--- src/rtl/id_ex_pkg.sv ---
// Shared types and default widths for the ID/EX pipeline register.
// Related build option: ID_EX_STATS_EN adds bubble/stall statistics counters
// to id_ex_pipe_reg.
package id_ex_pkg;

    localparam int DATA_W_D = 32;
    localparam int CTRL_W_D = 9;
    localparam int FUNC_W_D = 6;
    localparam int REG_W_D  = 5;

    // Control bundle value that has no side effects in execute
    localparam logic [CTRL_W_D-1:0] CTRL_NOP = {CTRL_W_D{1'b0}};

    // All payload fields at default widths, in one comparable unit
    typedef struct packed {
        logic [DATA_W_D-1:0] pc;
        logic [DATA_W_D-1:0] rd1;
        logic [DATA_W_D-1:0] rd2;
        logic [DATA_W_D-1:0] im_ext;
        logic [DATA_W_D-1:0] im_addr;
        logic [FUNC_W_D-1:0] func;
        logic [CTRL_W_D-1:0] ctrl;
        logic [REG_W_D-1:0]  rs;
        logic [REG_W_D-1:0]  rt;
        logic [REG_W_D-1:0]  rd;
    } id_ex_fields_t;

endpackage

--- src/rtl/id_ex_pipe_reg_squash_ctr.sv ---
// Squash-window counter: turns one flush request into SQUASH_DEPTH
// consecutive bubble captures. A stall freezes the window; a new flush
// reloads it rather than extending it.
module squash_ctr #(
    parameter int SQUASH_DEPTH = 1
) (
    input  logic clk,
    input  logic rst,
    input  logic flush,
    input  logic stall,
    output logic bubble_sel,
    output logic squash_busy
);

    localparam int CNT_W = ($clog2(SQUASH_DEPTH + 1) < 1) ? 1 : $clog2(SQUASH_DEPTH + 1);
    localparam logic [CNT_W-1:0] RELOAD = CNT_W'(SQUASH_DEPTH - 1);
    localparam logic [CNT_W-1:0] ONE    = CNT_W'(1);
    localparam logic [CNT_W-1:0] ZERO   = CNT_W'(0);

    logic [CNT_W-1:0] sq_cnt_q;
    logic [CNT_W-1:0] sq_cnt_d;
    logic             busy_q;
    logic             busy_d;
    logic             window_s;

    assign window_s    = (sq_cnt_q != ZERO);
    assign bubble_sel  = flush | (window_s & ~stall);
    assign squash_busy = busy_q;

    // Next window count: flush reloads, an unstalled window step counts down
    always_comb begin
        sq_cnt_d = sq_cnt_q;
        if (flush) begin
            sq_cnt_d = RELOAD;
        end else if (window_s && !stall) begin
            sq_cnt_d = sq_cnt_q - ONE;
        end else begin
            sq_cnt_d = sq_cnt_q;
        end
        busy_d = (sq_cnt_d != ZERO);
    end

    // Window count and its registered busy flag
    always_ff @(posedge clk) begin
        if (rst) begin
            sq_cnt_q <= ZERO;
            busy_q   <= 1'b0;
        end else begin
            sq_cnt_q <= sq_cnt_d;
            busy_q   <= busy_d;
        end
    end

endmodule

--- src/rtl/id_ex_pipe_reg.sv ---
// ID/EX pipeline register with valid bit, stall hold, zero bubbles and a
// multi-cycle squash window after a taken branch.
// Build option: define ID_EX_STATS_EN to add the bubble_cnt / stall_cnt
// saturating statistics outputs.
module id_ex_pipe_reg
    import id_ex_pkg::*;
#(
    parameter int DATA_W       = 32,
    parameter int CTRL_W       = 9,
    parameter int FUNC_W       = 6,
    parameter int REG_W        = 5,
    parameter int SQUASH_DEPTH = 1
) (
    input  logic              clk,
    input  logic              rst,
    input  logic              flush,
    input  logic              stall,
    input  logic              in_valid,
    input  logic [DATA_W-1:0] pc_in,
    input  logic [DATA_W-1:0] read_data1_in,
    input  logic [DATA_W-1:0] read_data2_in,
    input  logic [DATA_W-1:0] im_ext_in,
    input  logic [DATA_W-1:0] im_addr_in,
    input  logic [FUNC_W-1:0] func_in,
    input  logic [CTRL_W-1:0] ctrl_sig_in,
    input  logic [REG_W-1:0]  rs_in,
    input  logic [REG_W-1:0]  rt_in,
    input  logic [REG_W-1:0]  rd_in,
    output logic              valid_out,
    output logic [DATA_W-1:0] pc_out,
    output logic [DATA_W-1:0] read_data1,
    output logic [DATA_W-1:0] read_data2,
    output logic [DATA_W-1:0] im_ext,
    output logic [DATA_W-1:0] im_addr_out,
    output logic [FUNC_W-1:0] func,
    output logic [CTRL_W-1:0] ctrl_sig,
    output logic [REG_W-1:0]  rs_out,
    output logic [REG_W-1:0]  rt_out,
    output logic [REG_W-1:0]  rd,
    output logic              squash_busy
`ifdef ID_EX_STATS_EN
    ,
    output logic [31:0]       bubble_cnt,
    output logic [31:0]       stall_cnt
`endif
);

    logic bubble_sel_s;
    logic hold_sel_s;

    logic              valid_q,   valid_d;
    logic [DATA_W-1:0] pc_q,      pc_d;
    logic [DATA_W-1:0] rd1_q,     rd1_d;
    logic [DATA_W-1:0] rd2_q,     rd2_d;
    logic [DATA_W-1:0] im_ext_q,  im_ext_d;
    logic [DATA_W-1:0] im_addr_q, im_addr_d;
    logic [FUNC_W-1:0] func_q,    func_d;
    logic [CTRL_W-1:0] ctrl_q,    ctrl_d;
    logic [REG_W-1:0]  rs_q,      rs_d;
    logic [REG_W-1:0]  rt_q,      rt_d;
    logic [REG_W-1:0]  rd_q,      rd_d;

    squash_ctr #(
        .SQUASH_DEPTH (SQUASH_DEPTH)
    ) u_squash_ctr (
        .clk         (clk),
        .rst         (rst),
        .flush       (flush),
        .stall       (stall),
        .bubble_sel  (bubble_sel_s),
        .squash_busy (squash_busy)
    );

    // A flush is never held, so stall only holds when no flush is pending
    assign hold_sel_s = stall & ~flush;

    // Next payload: bubble beats hold beats load; invalid loads drop control
    always_comb begin
        valid_d   = valid_q;
        pc_d      = pc_q;
        rd1_d     = rd1_q;
        rd2_d     = rd2_q;
        im_ext_d  = im_ext_q;
        im_addr_d = im_addr_q;
        func_d    = func_q;
        ctrl_d    = ctrl_q;
        rs_d      = rs_q;
        rt_d      = rt_q;
        rd_d      = rd_q;
        if (bubble_sel_s) begin
            valid_d   = 1'b0;
            pc_d      = '0;
            rd1_d     = '0;
            rd2_d     = '0;
            im_ext_d  = '0;
            im_addr_d = '0;
            func_d    = '0;
            ctrl_d    = '0;
            rs_d      = '0;
            rt_d      = '0;
            rd_d      = '0;
        end else if (hold_sel_s) begin
            valid_d   = valid_q;
        end else begin
            valid_d   = in_valid;
            pc_d      = pc_in;
            rd1_d     = read_data1_in;
            rd2_d     = read_data2_in;
            im_ext_d  = im_ext_in;
            im_addr_d = im_addr_in;
            func_d    = func_in;
            ctrl_d    = in_valid ? ctrl_sig_in : '0;
            rs_d      = rs_in;
            rt_d      = rt_in;
            rd_d      = rd_in;
        end
    end

    // Payload register, cleared by synchronous reset
    always_ff @(posedge clk) begin
        if (rst) begin
            valid_q   <= 1'b0;
            pc_q      <= '0;
            rd1_q     <= '0;
            rd2_q     <= '0;
            im_ext_q  <= '0;
            im_addr_q <= '0;
            func_q    <= '0;
            ctrl_q    <= '0;
            rs_q      <= '0;
            rt_q      <= '0;
            rd_q      <= '0;
        end else begin
            valid_q   <= valid_d;
            pc_q      <= pc_d;
            rd1_q     <= rd1_d;
            rd2_q     <= rd2_d;
            im_ext_q  <= im_ext_d;
            im_addr_q <= im_addr_d;
            func_q    <= func_d;
            ctrl_q    <= ctrl_d;
            rs_q      <= rs_d;
            rt_q      <= rt_d;
            rd_q      <= rd_d;
        end
    end

    assign valid_out   = valid_q;
    assign pc_out      = pc_q;
    assign read_data1  = rd1_q;
    assign read_data2  = rd2_q;
    assign im_ext      = im_ext_q;
    assign im_addr_out = im_addr_q;
    assign func        = func_q;
    assign ctrl_sig    = ctrl_q;
    assign rs_out      = rs_q;
    assign rt_out      = rt_q;
    assign rd          = rd_q;

`ifdef ID_EX_STATS_EN
    logic [31:0] bubble_cnt_q, bubble_cnt_d;
    logic [31:0] stall_cnt_q,  stall_cnt_d;

    // Saturating event counters for captured bubbles and stall holds
    always_comb begin
        bubble_cnt_d = bubble_cnt_q;
        stall_cnt_d  = stall_cnt_q;
        if (bubble_sel_s && (bubble_cnt_q != 32'hFFFF_FFFF)) begin
            bubble_cnt_d = bubble_cnt_q + 32'd1;
        end else begin
            bubble_cnt_d = bubble_cnt_q;
        end
        if (hold_sel_s && (stall_cnt_q != 32'hFFFF_FFFF)) begin
            stall_cnt_d = stall_cnt_q + 32'd1;
        end else begin
            stall_cnt_d = stall_cnt_q;
        end
    end

    // Statistics registers, cleared by reset
    always_ff @(posedge clk) begin
        if (rst) begin
            bubble_cnt_q <= 32'd0;
            stall_cnt_q  <= 32'd0;
        end else begin
            bubble_cnt_q <= bubble_cnt_d;
            stall_cnt_q  <= stall_cnt_d;
        end
    end

    assign bubble_cnt = bubble_cnt_q;
    assign stall_cnt  = stall_cnt_q;
`endif

endmodule

--- config.mk ---
export PLATFORM = asap7
export DESIGN_NAME = id_ex_pipe_reg
export DESIGN_NICKNAME = d
export VERILOG_FILES = /design/src/rtl/id_ex_pkg.sv /design/src/rtl/id_ex_pipe_reg_squash_ctr.sv /design/src/rtl/id_ex_pipe_reg.sv
export SDC_FILE = /design/constraint.sdc
export NUM_CORES = 1
export LEC_CHECK = 0
export ABC_AREA = 1
export BUFFER_PORTS_ARGS = -buffer_cell BUFx4_ASAP7_75t_R
export CAP_MARGIN = 20
export CORE_ASPECT_RATIO = 0.6
export CORE_MARGIN = 1.2
export CORE_UTILIZATION = 32
export CORNER = TC
export CTS_CLUSTER_SIZE = 30
export DETAILED_ROUTE_END_ITERATION = 10
export PLACE_DENSITY = 0.62
export SLEW_MARGIN = 20
export SYNTH_ARGS = -nofsm -noshare
export SYNTH_HDL_FRONTEND = slang
export SYNTH_SLANG_ARGS = --single-unit
--- constraint.sdc ---
# times in ps, capacitances in fF
create_clock -name clk -period 430 [get_ports clk]
set_clock_uncertainty 5 [all_clocks]
set_input_delay 43 -clock clk [delete_from_list [all_inputs] [get_ports clk]]
set_output_delay 43 -clock clk [all_outputs]
set_load 2 [all_outputs]
=== Word-level counts from Yosys, hierarchy flattened ===
Cells that the tools add are included.

* Register bits: 192
* Bits of input ports: 195
* Output and inout port bits: 192
* Word-level logic and storage cells: 24

* $add $sub $neg: 1
* Muxes and demuxes: 2
* Bitwise logic cells: 5
* Reduce and logical (&&, ||, !) cells: 4

{| class="wikitable"
|+ Operators with widths
! operator !! number
|-
| $mux 9 || 1
|-
| $reduce_or 2->1 || 2
|-
| $and 1x1->1 || 2
|-
| $not 1->1 || 2
|-
| $logic_and 1x1->1 || 1
|-
| $logic_not 1->1 || 1
|-
| $mux 1 || 1
|-
| $or 1x1->1 || 1
|-
| $sub 1x1->1 const B || 1
|}

=== Depth between registers and ports, before layout ===
Gate-level depths: netlist of run 1.

* Depth after elaboration: 4
* Depth in mapped cells: 6
* Gate-level depth less buffers: 4

=== By module ===
A second synthesis of run 1 with hierarchy kept.

* Cell total of the unflattened synthesis: 1062
* Area total of the unflattened synthesis: 135.900 um^2

{| class="wikitable"
|+ By module, submodules not included
! module !! instances !! cells each !! area each (um^2) !! sequential area each (um^2)
|-
| id_ex_pipe_reg || 1 || 1054 || 134.923 || 55.696
|-
| squash_ctr || 1 || 8 || 0.977 || 0.292
|}

=== Least setup slack after synthesis of run 1 ===
Ideal clock, no wire load.

* Path kind: register to register
* Start point: reg, netlist name u_squash_ctr.squash_busy
* End point: reg ctrl_q[0] (netlist: ctrl_sig[0])
* Setup time: 20.6 ps
* Data arrival time: 144.1 ps
* Required time: 404.4 ps
* Slack: 260.3 ps
* Stages on the path, launching flop included: 5
* Buffers on the path: 2
* Period minus slack after synthesis: 169.7 ps
* Cells stage by stage: DFFHQNx1 -> OAI21x1 -> BUFx12f -> BUFx12f -> AOI21x1

{| class="wikitable"
|+ RTL lines
! element !! line !! source
|-
| end signal: assignment || id_ex_pipe_reg.sv:141 || <nowiki>ctrl_q <= ctrl_d;</nowiki>
|-
| end: declaration || id_ex_pipe_reg.sv:58 || <nowiki>logic [CTRL_W-1:0] ctrl_q, ctrl_d;</nowiki>
|}

==> results of run 1 <==
[worst max-delay path, stage by stage, from the launching register on]
cell and delay [ps]:
DFFHQNx1 56, OAI21x1 99, BUFx6f 65, AOI21x1 19
[cell families after synthesis]
kind of cell / count (synthesis)
AOI/OAI and AO/OA: 192
and+or+nand+nor: 395
DFF: 192
buffers and inverters: 258
[area by class of cell]
type / count / area share, %
clock buffer: 19 / 2.91
multi-input combinational: 587 / 30.5
sequential: 192 / 29.0
tap: 146 / 2.20
inverter: 194 / 4.41
clock inverter: 13 / 1.45
timing repair buffer: 612 / 29.6
[synth_stat cells, drive strengths merged]
cell,instances,area (um2)
NAND2,383,35.3
NOR2,2,0.292
BUF,64,13.4
INV,194,8.53
AND3,1,0.0875
AOI21,191,22.3
DFFHQN,192,56.0
AND2,9,0.787
OAI21,1,0.117
[power breakdown]
part	switching (mW)	leakage (nW)	internal (mW)	total, mW
clock	0.252	11.0	0.301	0.553
sequential	0.00538	42.8	0.553	0.558
combinational	0.127	127	0.129	0.256
total	0.385	181	0.982	1.37
[worst paths after layout]
path	startpoint	to	slack, ps	cells past startpoint
setup / recovery	u_squash_ctr.squash_busy	func[3]	158	3
setup reg to reg	u_squash_ctr.squash_busy	func[3]	158	3
hold / removal	in_valid	valid_out	4	3
hold reg to reg	im_addr_out[1]	im_addr_out[1]	64	3
[state kept, by name (all words and copies together) (netlist names)]
register and count:
im_ext 32, rd 5, u_squash_ctr.squash_busy 1, rt_out 5, pc_out 32, ctrl_sig 9
read_data2 32, rs_out 5, read_data1 32, valid_out 1, im_addr_out 32, func 6
[per-layer routing]
layer	global-route usage [%]	vias up
M2	16.6	5124
M6	0	0
M4	4.20	284
M3	14.6	602
M7	0	-
M1	-	4191
M5	3.39	0
[layout by cell type (no fill, tap or decap), types with 2 or more instances in the layout]
| cell | synthesis | routed |
|---|---|---|
| NAND2x1 | 352 | 352 |
| BUFx16f | 1 | 16 |
| AOI21x1 | 191 | 191 |
| CKINVDCx6p67 | 0 | 2 |
| INVx1 | 192 | 192 |
| BUFx3 | 9 | 17 |
| INVx3 | 1 | 2 |
| AND2x2 | 9 | 9 |
| INVx6 | 0 | 3 |
| CKINVDCx5p33 | 0 | 2 |
| BUFx6f | 2 | 13 |
| INVx8 | 0 | 2 |
| BUFx2 | 1 | 195 |
| BUFx10 | 0 | 2 |
| NAND2x2 | 31 | 31 |
| CKINVDCx8 | 0 | 2 |
| DFFHQNx1 | 192 | 192 |
| BUFx4 | 0 | 386 |
| NOR2x2 | 2 | 2 |
==> results.md, run 1 <==
- Status: complete, no violations
- Share of cells above drive strength 1: 42.5%
- WL M4: 367 um
- Largest net degree at the start of global routing: 35
- CTS tree: built
- Worst skew pair latency: 80 ps
- DR WL/cell: 1.97 um
- Seq/Total Area, Yosys: 40.9%
- Synth Area per Inst: 0.132 um2
- Register bit total from synthesis: 192
- Initial DRC count: 106
- DRT Pass-1 Iters: 4
- Simple-gate share of the synthesized area: 26.7%
- Netlist cell types: 17
- Worst Tran Pin Value: 209 ps
- Critical path class: flop to flop
- Final Util: 46.4%
- CP endpoint kind: flop
- Core ar.: 417 um2
- Period minus WS final: 272 ps
- Die Area: 536 um2
- Setup TNS: 0 ps
- Fmax: 3670 MHz
- Top-level I/O count: 387
- Placement Rows: 58
- Setup ws final: 158 ps
- Via/cell ratio: 5.79
- Synthesized-area fraction occupied by adder cells: 0%
- Vias in the first global route: 10100
- Initial Utilization: 32.8%
- Final Hold Viols: 0
- Setup Viol. Count Final: 0
- YS warnings: 1
- Max-slew violations: 0
- Clk slew on worst S/H paths: 15 ps
- Clock Sinks: 192
- Max Used Layer: M5
- Fin cells: 1763
- # Post-CTS Setup Buffers: 0
- Pre-CTS setup slack: 141 ps
- Post-placement cell area: 171 um2
- Reg area: 56.0 um2
- Xor/xnor share of the synthesized area: 0%
- Vias: 10200
- # fillers: 2062
- M2 wire length: 1.30 mm
- DRT antenna net count: 0
- Compound-gate portion of the synthesized area: 16.4%
- Mapped Area: 137 um2
- Final period util: 63.3%
- Final wirelength: 3.47 mm
- Fin nets: 1799
- All-layer global routing usage: 7.88%
- Max_cap viols: 0
- Root Driver: BUFx8
- Number of diodes: 0
- Hold_buf cts: 193
- Leak pwr: 181 nW
- Worst hold margin: 4.17 ps
- Placed Instances: 1536
- Max FO, Critical Path: 30
- Unrepaired setup endpoints after global routing: false
- Detailed-route DRC error count: 0
- First-pass GRT wire length: 5.40 mm
- H-tree depth: 4
- RD Place Congestion: 0.537
- Startpoint Class: flop
- PostCTS Resize Cnt: 0
- Synthesized instance count: 1037
- Buffers on Ports: 386
- Worst endpoint required time: 495 ps
- Area Growth Syn to Fin: 41.3%
- Dpl hpwl: 2.65 mm
- VDD IR max: 3.10 mV
- Largest family of logic cells by synthesized area: simple AND/OR/NAND/NOR gates
- DIE HEIGHT: 18.4 um
- Post-synth net total: 1232
- GR Overflow Total: 0
- Design Area, Final: 193 um2
- Worst Path Arrival: 337 ps
- Max-slew headroom: 34.7%
- Number of buffers created by CTS: 17
- PnR Total Power: 1.37 mW
- Max clock buf depth: 2
- Routed wl M3: 1.53 mm
- PD cells: 7070 mW/mm2
- Min-delay worst type: primary input to flop
- Multi-input gate area: 58.9 um2
- Die width: 29.1 um
Power figures use the tool's default switching activity.
==> inputs of run 2 (changes only) <==
PLACE_DENSITY = 0.64   (was 0.62)
clock period = 220 ps   (was 430 ps; I/O delays follow)
==> run 2 against run 1 <==
Sequential power grew 95%. Sequential cell count is the same. Critical path type is now flop to output pin. Register-to-register slack lost 130 ps. First-iteration DRC count shrank 12%. Critical endpoint is now squash_busy. Via count grew 16%. Clock-buffer cell count grew 2. Combinational power grew 140%. Die area is the same.
==> results.md, run 2 (same netlist as run 1, synthesis figures left out) <==
- Status: complete, no violations (unchanged)
- Max FO, Critical Path: 2 (was 30)
- Worst Tran Pin Value: 115 ps (was 209 ps)
- # fillers: 1961 (was 2062)
- Detailed-route DRC error count: 0 (unchanged)
- PD cells: 13300 mW/mm2 (was 7070 mW/mm2)
- Worst Path Arrival: 180 ps (was 337 ps)
- Max-slew headroom: 64.1% (was 34.7%)
- Number of diodes: 0 (unchanged)
- Critical path class: flop to output pin (was flop to flop)
- Number of buffers created by CTS: 17 (unchanged)
- Reg2Reg Setup Slack: 26 ps (was 158 ps)
- Top-level I/O count: 387 (unchanged)
- Dpl hpwl: 2.71 mm (was 2.65 mm)
- Initial DRC count: 93 (was 106)
- # Post-CTS Setup Buffers: 0 (unchanged)
- Clock Sinks: 192 (unchanged)
- Hold path depth: 5 (was 3)
- Die width: 29.1 um (unchanged)
- Area Growth Syn to Fin: 59.6% (was 41.3%)
- Root Driver: BUFx8 (unchanged)
- First-pass GRT wire length: 5.67 mm (was 5.40 mm)
- DRT Pass-1 Iters: 4 (unchanged)
- PostCTS Resize Cnt: 0 (unchanged)
- Most common cell after layout, fill and taps aside: BUFx2 (was BUFx4)
- GR Overflow Total: 0 (unchanged)
- All-layer global routing usage: 8.22% (was 7.88%)
- Worst hold margin: 3.89 ps (was 4.17 ps)
- DRT antenna net count: 0 (unchanged)
- Hold_buf cts: 319 (was 193)
- Placement Rows: 58 (unchanged)
- Setup TNS: 0 ps (unchanged)
- Setup Viol. Count Final: 0 (unchanged)
- Die Area: 536 um2 (unchanged)
- Share of cells above drive strength 1: 52.0% (was 42.5%)
- Leak pwr: 209 nW (was 181 nW)
- Final wirelength: 3.77 mm (was 3.47 mm)
- DIE HEIGHT: 18.4 um (unchanged)
- Largest net degree at the start of global routing: 46 (was 35)
- Fin nets: 2119 (was 1799)
- Final Hold Viols: 0 (unchanged)
- Core ar.: 417 um2 (unchanged)
- CP endpoint kind: output pin (was flop)
- Worst skew pair latency: 79 ps (was 80 ps)
- DR WL/cell: 1.81 um (was 1.97 um)
- Worst R2R Path Depth: 4 (was 3)
- Via/cell ratio: 5.70 (was 5.79)
- Hold Crit Endpoint: pc_out[24] (was valid_out)
- R2R Path End: read_data1[10] (was func[3])
- Buffers on Ports: 386 (unchanged)
- Final period util: 94.1%
- Unrepaired setup endpoints after global routing: false (unchanged)
- Min-delay worst type: primary input to flop (unchanged)
- CTS tree: built (unchanged)
- RD Place Congestion: 0.547 (was 0.537)
- Max clock buf depth: 2 (unchanged)
- Max_cap viols: 0 (unchanged)
- Startpoint Class: flop (unchanged)
- Initial Utilization: 32.8% (unchanged)
- Hold path startpoint: pc_in[24] (was in_valid)
- Period minus WS final: 207 ps
- Critical R2R Launch: u_squash_ctr.squash_busy (unchanged)
- Vias: 11900 (was 10200)
- Most frequent cells in the layout: BUFx2 (491), BUFx4 (386), NAND2x1 (352) (was BUFx4 (386), NAND2x1 (352), BUFx2 (195))
- Clk slew on worst S/H paths: 16 ps (was 15 ps)
- Pre-CTS setup slack: 16.3 ps (was 141 ps)
- Worst endpoint required time: 193 ps (was 495 ps)
- Setup ws final: 12.9 ps (was 158 ps)
- Vias in the first global route: 10900 (was 10100)
- H-tree depth: 4 (unchanged)
- Max-slew violations: 0 (unchanged)
- Fmax: 4830 MHz
- VDD IR max: 8.33 mV (was 3.10 mV)
[run 2: cell count changes in the layout (fill, tap and decap cells not counted)]
cell          change
BUFx10            -2
BUFx2           +296
BUFx24            +5
BUFx3            +10
BUFx4f            -1
BUFx6f           +14
CKINVDCx5p33      -2
CKINVDCx8         -2
INVx6             +1
[run 2: per-stage QoR]
| stage | instance area, um2 | utilization (%) | power, mW | std cells |
|---|---|---|---|---|
| 4_1_cts | 206 | 49.3 | 2.88 | 1910 |
| 5_1_grt | 218 | 52.4 | 2.99 | 2082 |
| 3_5_place_dp | 174 | 41.7 | 1.58 | 1560 |
| 2_1_floorplan | 137 | - | 1.42 | 1037 |
| 6_report | 218 | 52.4 | 2.91 | 2082 |
| 3_3_place_gp | 174 | 41.7 | 1.58 | 1560 |
[run 2: how the worst max path moves through the flow]
| stage | start | end | cells after the start | slack [ps] |
|---|---|---|---|---|
| 6_report | u_squash_ctr.squash_busy | squash_busy | 2 | 13 |
| 2_1_floorplan | u_squash_ctr.squash_busy | ctrl_sig[0] | 4 | 50 |
| 4_1_cts | u_squash_ctr.squash_busy | squash_busy | 2 | 8 |
| 5_1_grt | u_squash_ctr.squash_busy | squash_busy | 2 | 3 |
| 3_3_place_gp | flush | read_data2[19] | 6 | 16 |
| 3_5_place_dp | flush | read_data2[19] | 6 | 16 |
[run 2: area by class of cell]
cell class                      instances  area (um2)  area share (%)
Timing Repair Buffer                  932        81.9            37.5
Multi-Input combinational cell        587        58.9            27.0
Sequential cell                       192        56.0            25.7
Clock buffer                           21        7.06            3.23
Clock inverter                         10        1.63           0.748
Inverter                              194        8.53            3.91
Tap cell                              146        4.26            1.95
[run 2: metal layers]
layer / wire length (um) / up-vias / GRT usage, %
M4: 434 / 299 / 5.04
M5: 251 / 6 / 3.32
M3: 1750 / 702 / 15.6
M7: 0 / - / 0
M1: - / 4830 / -
M6: 4 / 0 / 0.0897
M2: 1330 / 6022 / 16.4
[run 2: worst max-delay path, cell delays in order, from the launching register on]
cell      delay, ps
DFFHQNx1         57
INVx1            14
BUFx4            29
[run 2: where the power goes]
group	switching, mW	leakage (nW)	internal [mW]	total [mW]
combinational	0.277	153	0.335	0.612
clock	0.480	12.9	0.729	1.21
sequential	0.0107	42.8	1.08	1.09
==> inputs of run 3 (changes only) <==
BUFFER_PORTS_ARGS = default   (was -buffer_cell BUFx4_ASAP7_75t_R)
DONT_BUFFER_PORTS = 1   (was default)
PLACE_DENSITY = default   (was 0.64)
==> run 3 against run 2 <==
The run now ends with hold timing, setup timing unresolved. Core utilization shrank 8.8 points. Global-route usage down 1.3 points. Register-to-register slack got worse by 27 ps. Wire length fell by 10%. Setup slack worse by 14 ps. Critical endpoint is now read_data2[23]. Largest cell class is now multi-input gates. Highest routed layer is now M5.
==> results.md, run 3 (same netlist as run 1, synthesis figures left out) <==
- Status: complete, but fails checks (was complete, no violations)
- Violated checks: hold timing, setup timing
- Buffers on Ports: 0 (was 386)
- VDD IR max: 6.48 mV (was 8.33 mV)
- Most used cell along the critical path: BUFx3
- First-pass GRT wire length: 4.72 mm (was 5.67 mm)
- CP endpoint kind: flop (was output pin)
- Worst skew pair latency: 79 ps (about the same)
- Sw Share: 27.8% (was 26.3%)
- Crit path to: read_data2[23] (was squash_busy)
- Initial Utilization: 32.8% (unchanged)
- Worst Path Arrival: 281 ps (was 180 ps)
- Via/cell ratio: 6.02 (was 5.70)
- Final Hold Viols: 160 (was 0)
- Internal power: 1.94 mW (was 2.15 mW)
- Reg2Reg Setup Slack: -1 ps (was 26 ps)
- Worst path bufs/invs: 4 (was 2)
- Number of diodes: 0 (unchanged)
- Worst Tran Pin Value: 132 ps (was 115 ps)
- DIE HEIGHT: 18.4 um (unchanged)
- Min-delay worst type: primary input to flop (unchanged)
- PD cells: 14800 mW/mm2 (was 13300 mW/mm2)
- Startpoint Class: flop (unchanged)
- Most frequent cells in the layout: BUFx2 (525), NAND2x1 (352), INVx1 (192), DFFHQNx1 (192), AOI21x1 (191) (was BUFx2 (491), BUFx4 (386), NAND2x1 (352))
- Vias: 10500 (was 11900)
- Die Area: 536 um2 (unchanged)
- Largest net degree at the start of global routing: 52 (was 46)
- CTS tree: built (unchanged)
- Most common cell after layout, fill and taps aside: BUFx2 (unchanged)
- CP max-delay cell: DFFHQNx1 (unchanged)
- CP max stage delay: 56 ps (was 57 ps)
- Dpl hpwl: 2.34 mm (was 2.71 mm)
- Switching power: 0.746 mW (was 0.767 mW)
- Fin cells: 1738 (was 2082)
- Fmax: 4520 MHz (was 4830 MHz)
- Sequential Power Share: 40.7% (was 37.5%)
- Fin nets: 1775 (was 2119)
- Max FO, Critical Path: 10 (was 2)
- Clk slew on worst S/H paths: 17 ps (was 16 ps)
- Leak pwr: 156 nW (was 209 nW)
- Worst path depth: 6 (was 2)
- Max-slew headroom: 58.7% (was 64.1%)
- Final period util: 100% (was 94.1%)
- Crit path launch: u_squash_ctr.squash_busy (unchanged)
- DR WL/cell: 1.95 um (was 1.81 um)
- Setup Viol. Count Final: 1 (was 0)
- Root Driver: BUFx8 (unchanged)
- All-layer global routing usage: 6.92% (was 8.22%)
- Pre-CTS setup slack: 23.6 ps (was 16.3 ps)
- DRT antenna net count: 0 (unchanged)
- Share of cells above drive strength 1: 41.6% (was 52.0%)
- Vias in the first global route: 8635 (was 10900)
- Top-level I/O count: 387 (unchanged)
- Placed Instances: 1167 (was 1560)
- Critical path class: flop to flop (was flop to output pin)
- Core ar.: 417 um2 (unchanged)
- R2R Path End: read_data2[23] (was read_data1[10])
- Worst hold margin: -25.2 ps (was 3.89 ps)
- Period minus WS final: 221 ps (was 207 ps)
- Setup ws final: -1.00 ps (was 12.9 ps)
- H-tree depth: 4 (unchanged)
- Worst endpoint required time: 280 ps (was 193 ps)
- Area Growth Syn to Fin: 32.8% (was 59.6%)
- Detailed-route DRC error count: 0 (unchanged)
- Final wirelength: 3.39 mm (was 3.77 mm)
- Number of buffers created by CTS: 17 (unchanged)
- Unrepaired setup endpoints after global routing: true (was false)
- Comb power frac: 17.3% (was 21.0%)
- Max clock buf depth: 2 (unchanged)
- Design Area, Final: 182 um2 (was 218 um2)
- CP top delay family: buffers and inverters (was flip-flops)
- Critical path, cell by cell: OAI21x1 > BUFx3 > BUFx6f > BUFx3 > AOI21x1 > BUFx2 (was INVx1 > BUFx4)
- Die width: 29.1 um (unchanged)
- Critical R2R Launch: u_squash_ctr.squash_busy (unchanged)
- Clock network power share: 42.0% (was 41.5%)
- Initial DRC count: 141 (was 93)
- DRT Pass-1 Iters: 3 (was 4)
- Worst R2R Path Depth: 6 (was 4)
- Clock Sinks: 192 (unchanged)
- RD Place Congestion: 0.559 (was 0.547)
- Post-placement cell area: 133 um2 (was 174 um2)
- Max-slew violations: 0 (unchanged)
- Max_cap viols: 0 (unchanged)
- GR Overflow Total: 0 (unchanged)
- Placement Rows: 58 (unchanged)
- # fillers: 1893 (was 1961)
-- run 3: cell type report --
class | instances | area (um2) | share of cell area [%]
Sequential cell | 192 | 56.0 | 30.8
Multi-Input combinational cell | 587 | 58.9 | 32.4
Inverter | 194 | 8.53 | 4.69
Tap cell | 146 | 4.26 | 2.34
Timing Repair Buffer | 588 | 45.9 | 25.2
Clock buffer | 19 | 6.18 | 3.40
Clock inverter | 12 | 2.00 | 1.10
-- run 3: repair_timing --
action / CTS / global route
hold buffers: 240 / 291
endpoints found under the setup margin: 0 / 41
setup buffers: 0 / 8
hold endpoints to repair: 192 / 192
resized for setup: 0 / 16
-- run 3: tightest hold or removal path, cell delays in order --
cell	delay (ps)
BUFx2	16
NAND2x1	10
BUFx2	18
AOI21x1	9
-- run 3: per-stage QoR --
step                hold WS [ps]  setup TNS (ps)  util [%]  power [mW]
finish                     -25.2           -1.00      43.6        2.68
global route               -27.7           -76.2      43.6        2.75
CTS                        -60.8               0      38.1        2.60
detailed placement          21.9               0      32.0        1.40
global placement            22.1               0      32.0        1.40
floorplan                   20.2               0         -        1.42
-- run 3: metal layers --
layer	up-vias	track usage, %	wire length (um)
M1	4142	-	-
M2	5295	13.6	1100
M3	710	12.2	1570
M4	313	4.29	402
M5	0	4.38	322
M6	0	0	0
M7	-	0	0
-- run 3: power by group through the flow --
stage               clock, mW  combinational, mW  sequential, mW
finish                   1.13              0.464            1.09
global route             1.17              0.488            1.09
CTS                      1.14              0.360            1.09
detailed placement          0              0.280            1.12
global placement            0              0.278            1.12
floorplan                   0              0.295            1.12
-- run 3: how the worst min path moves through the flow --
stage                    from                       end  slack [ps]  cells after the start
3_5_place_dp            stall  u_squash_ctr.squash_busy          22                      1
2_1_floorplan           stall  u_squash_ctr.squash_busy          20                      1
6_report        im_ext_in[23]                im_ext[23]         -25                      4
3_3_place_gp            stall  u_squash_ctr.squash_busy          22                      1
5_1_grt        im_addr_in[27]           im_addr_out[27]         -28                      4
4_1_cts         im_ext_in[25]                im_ext[25]         -61                      2
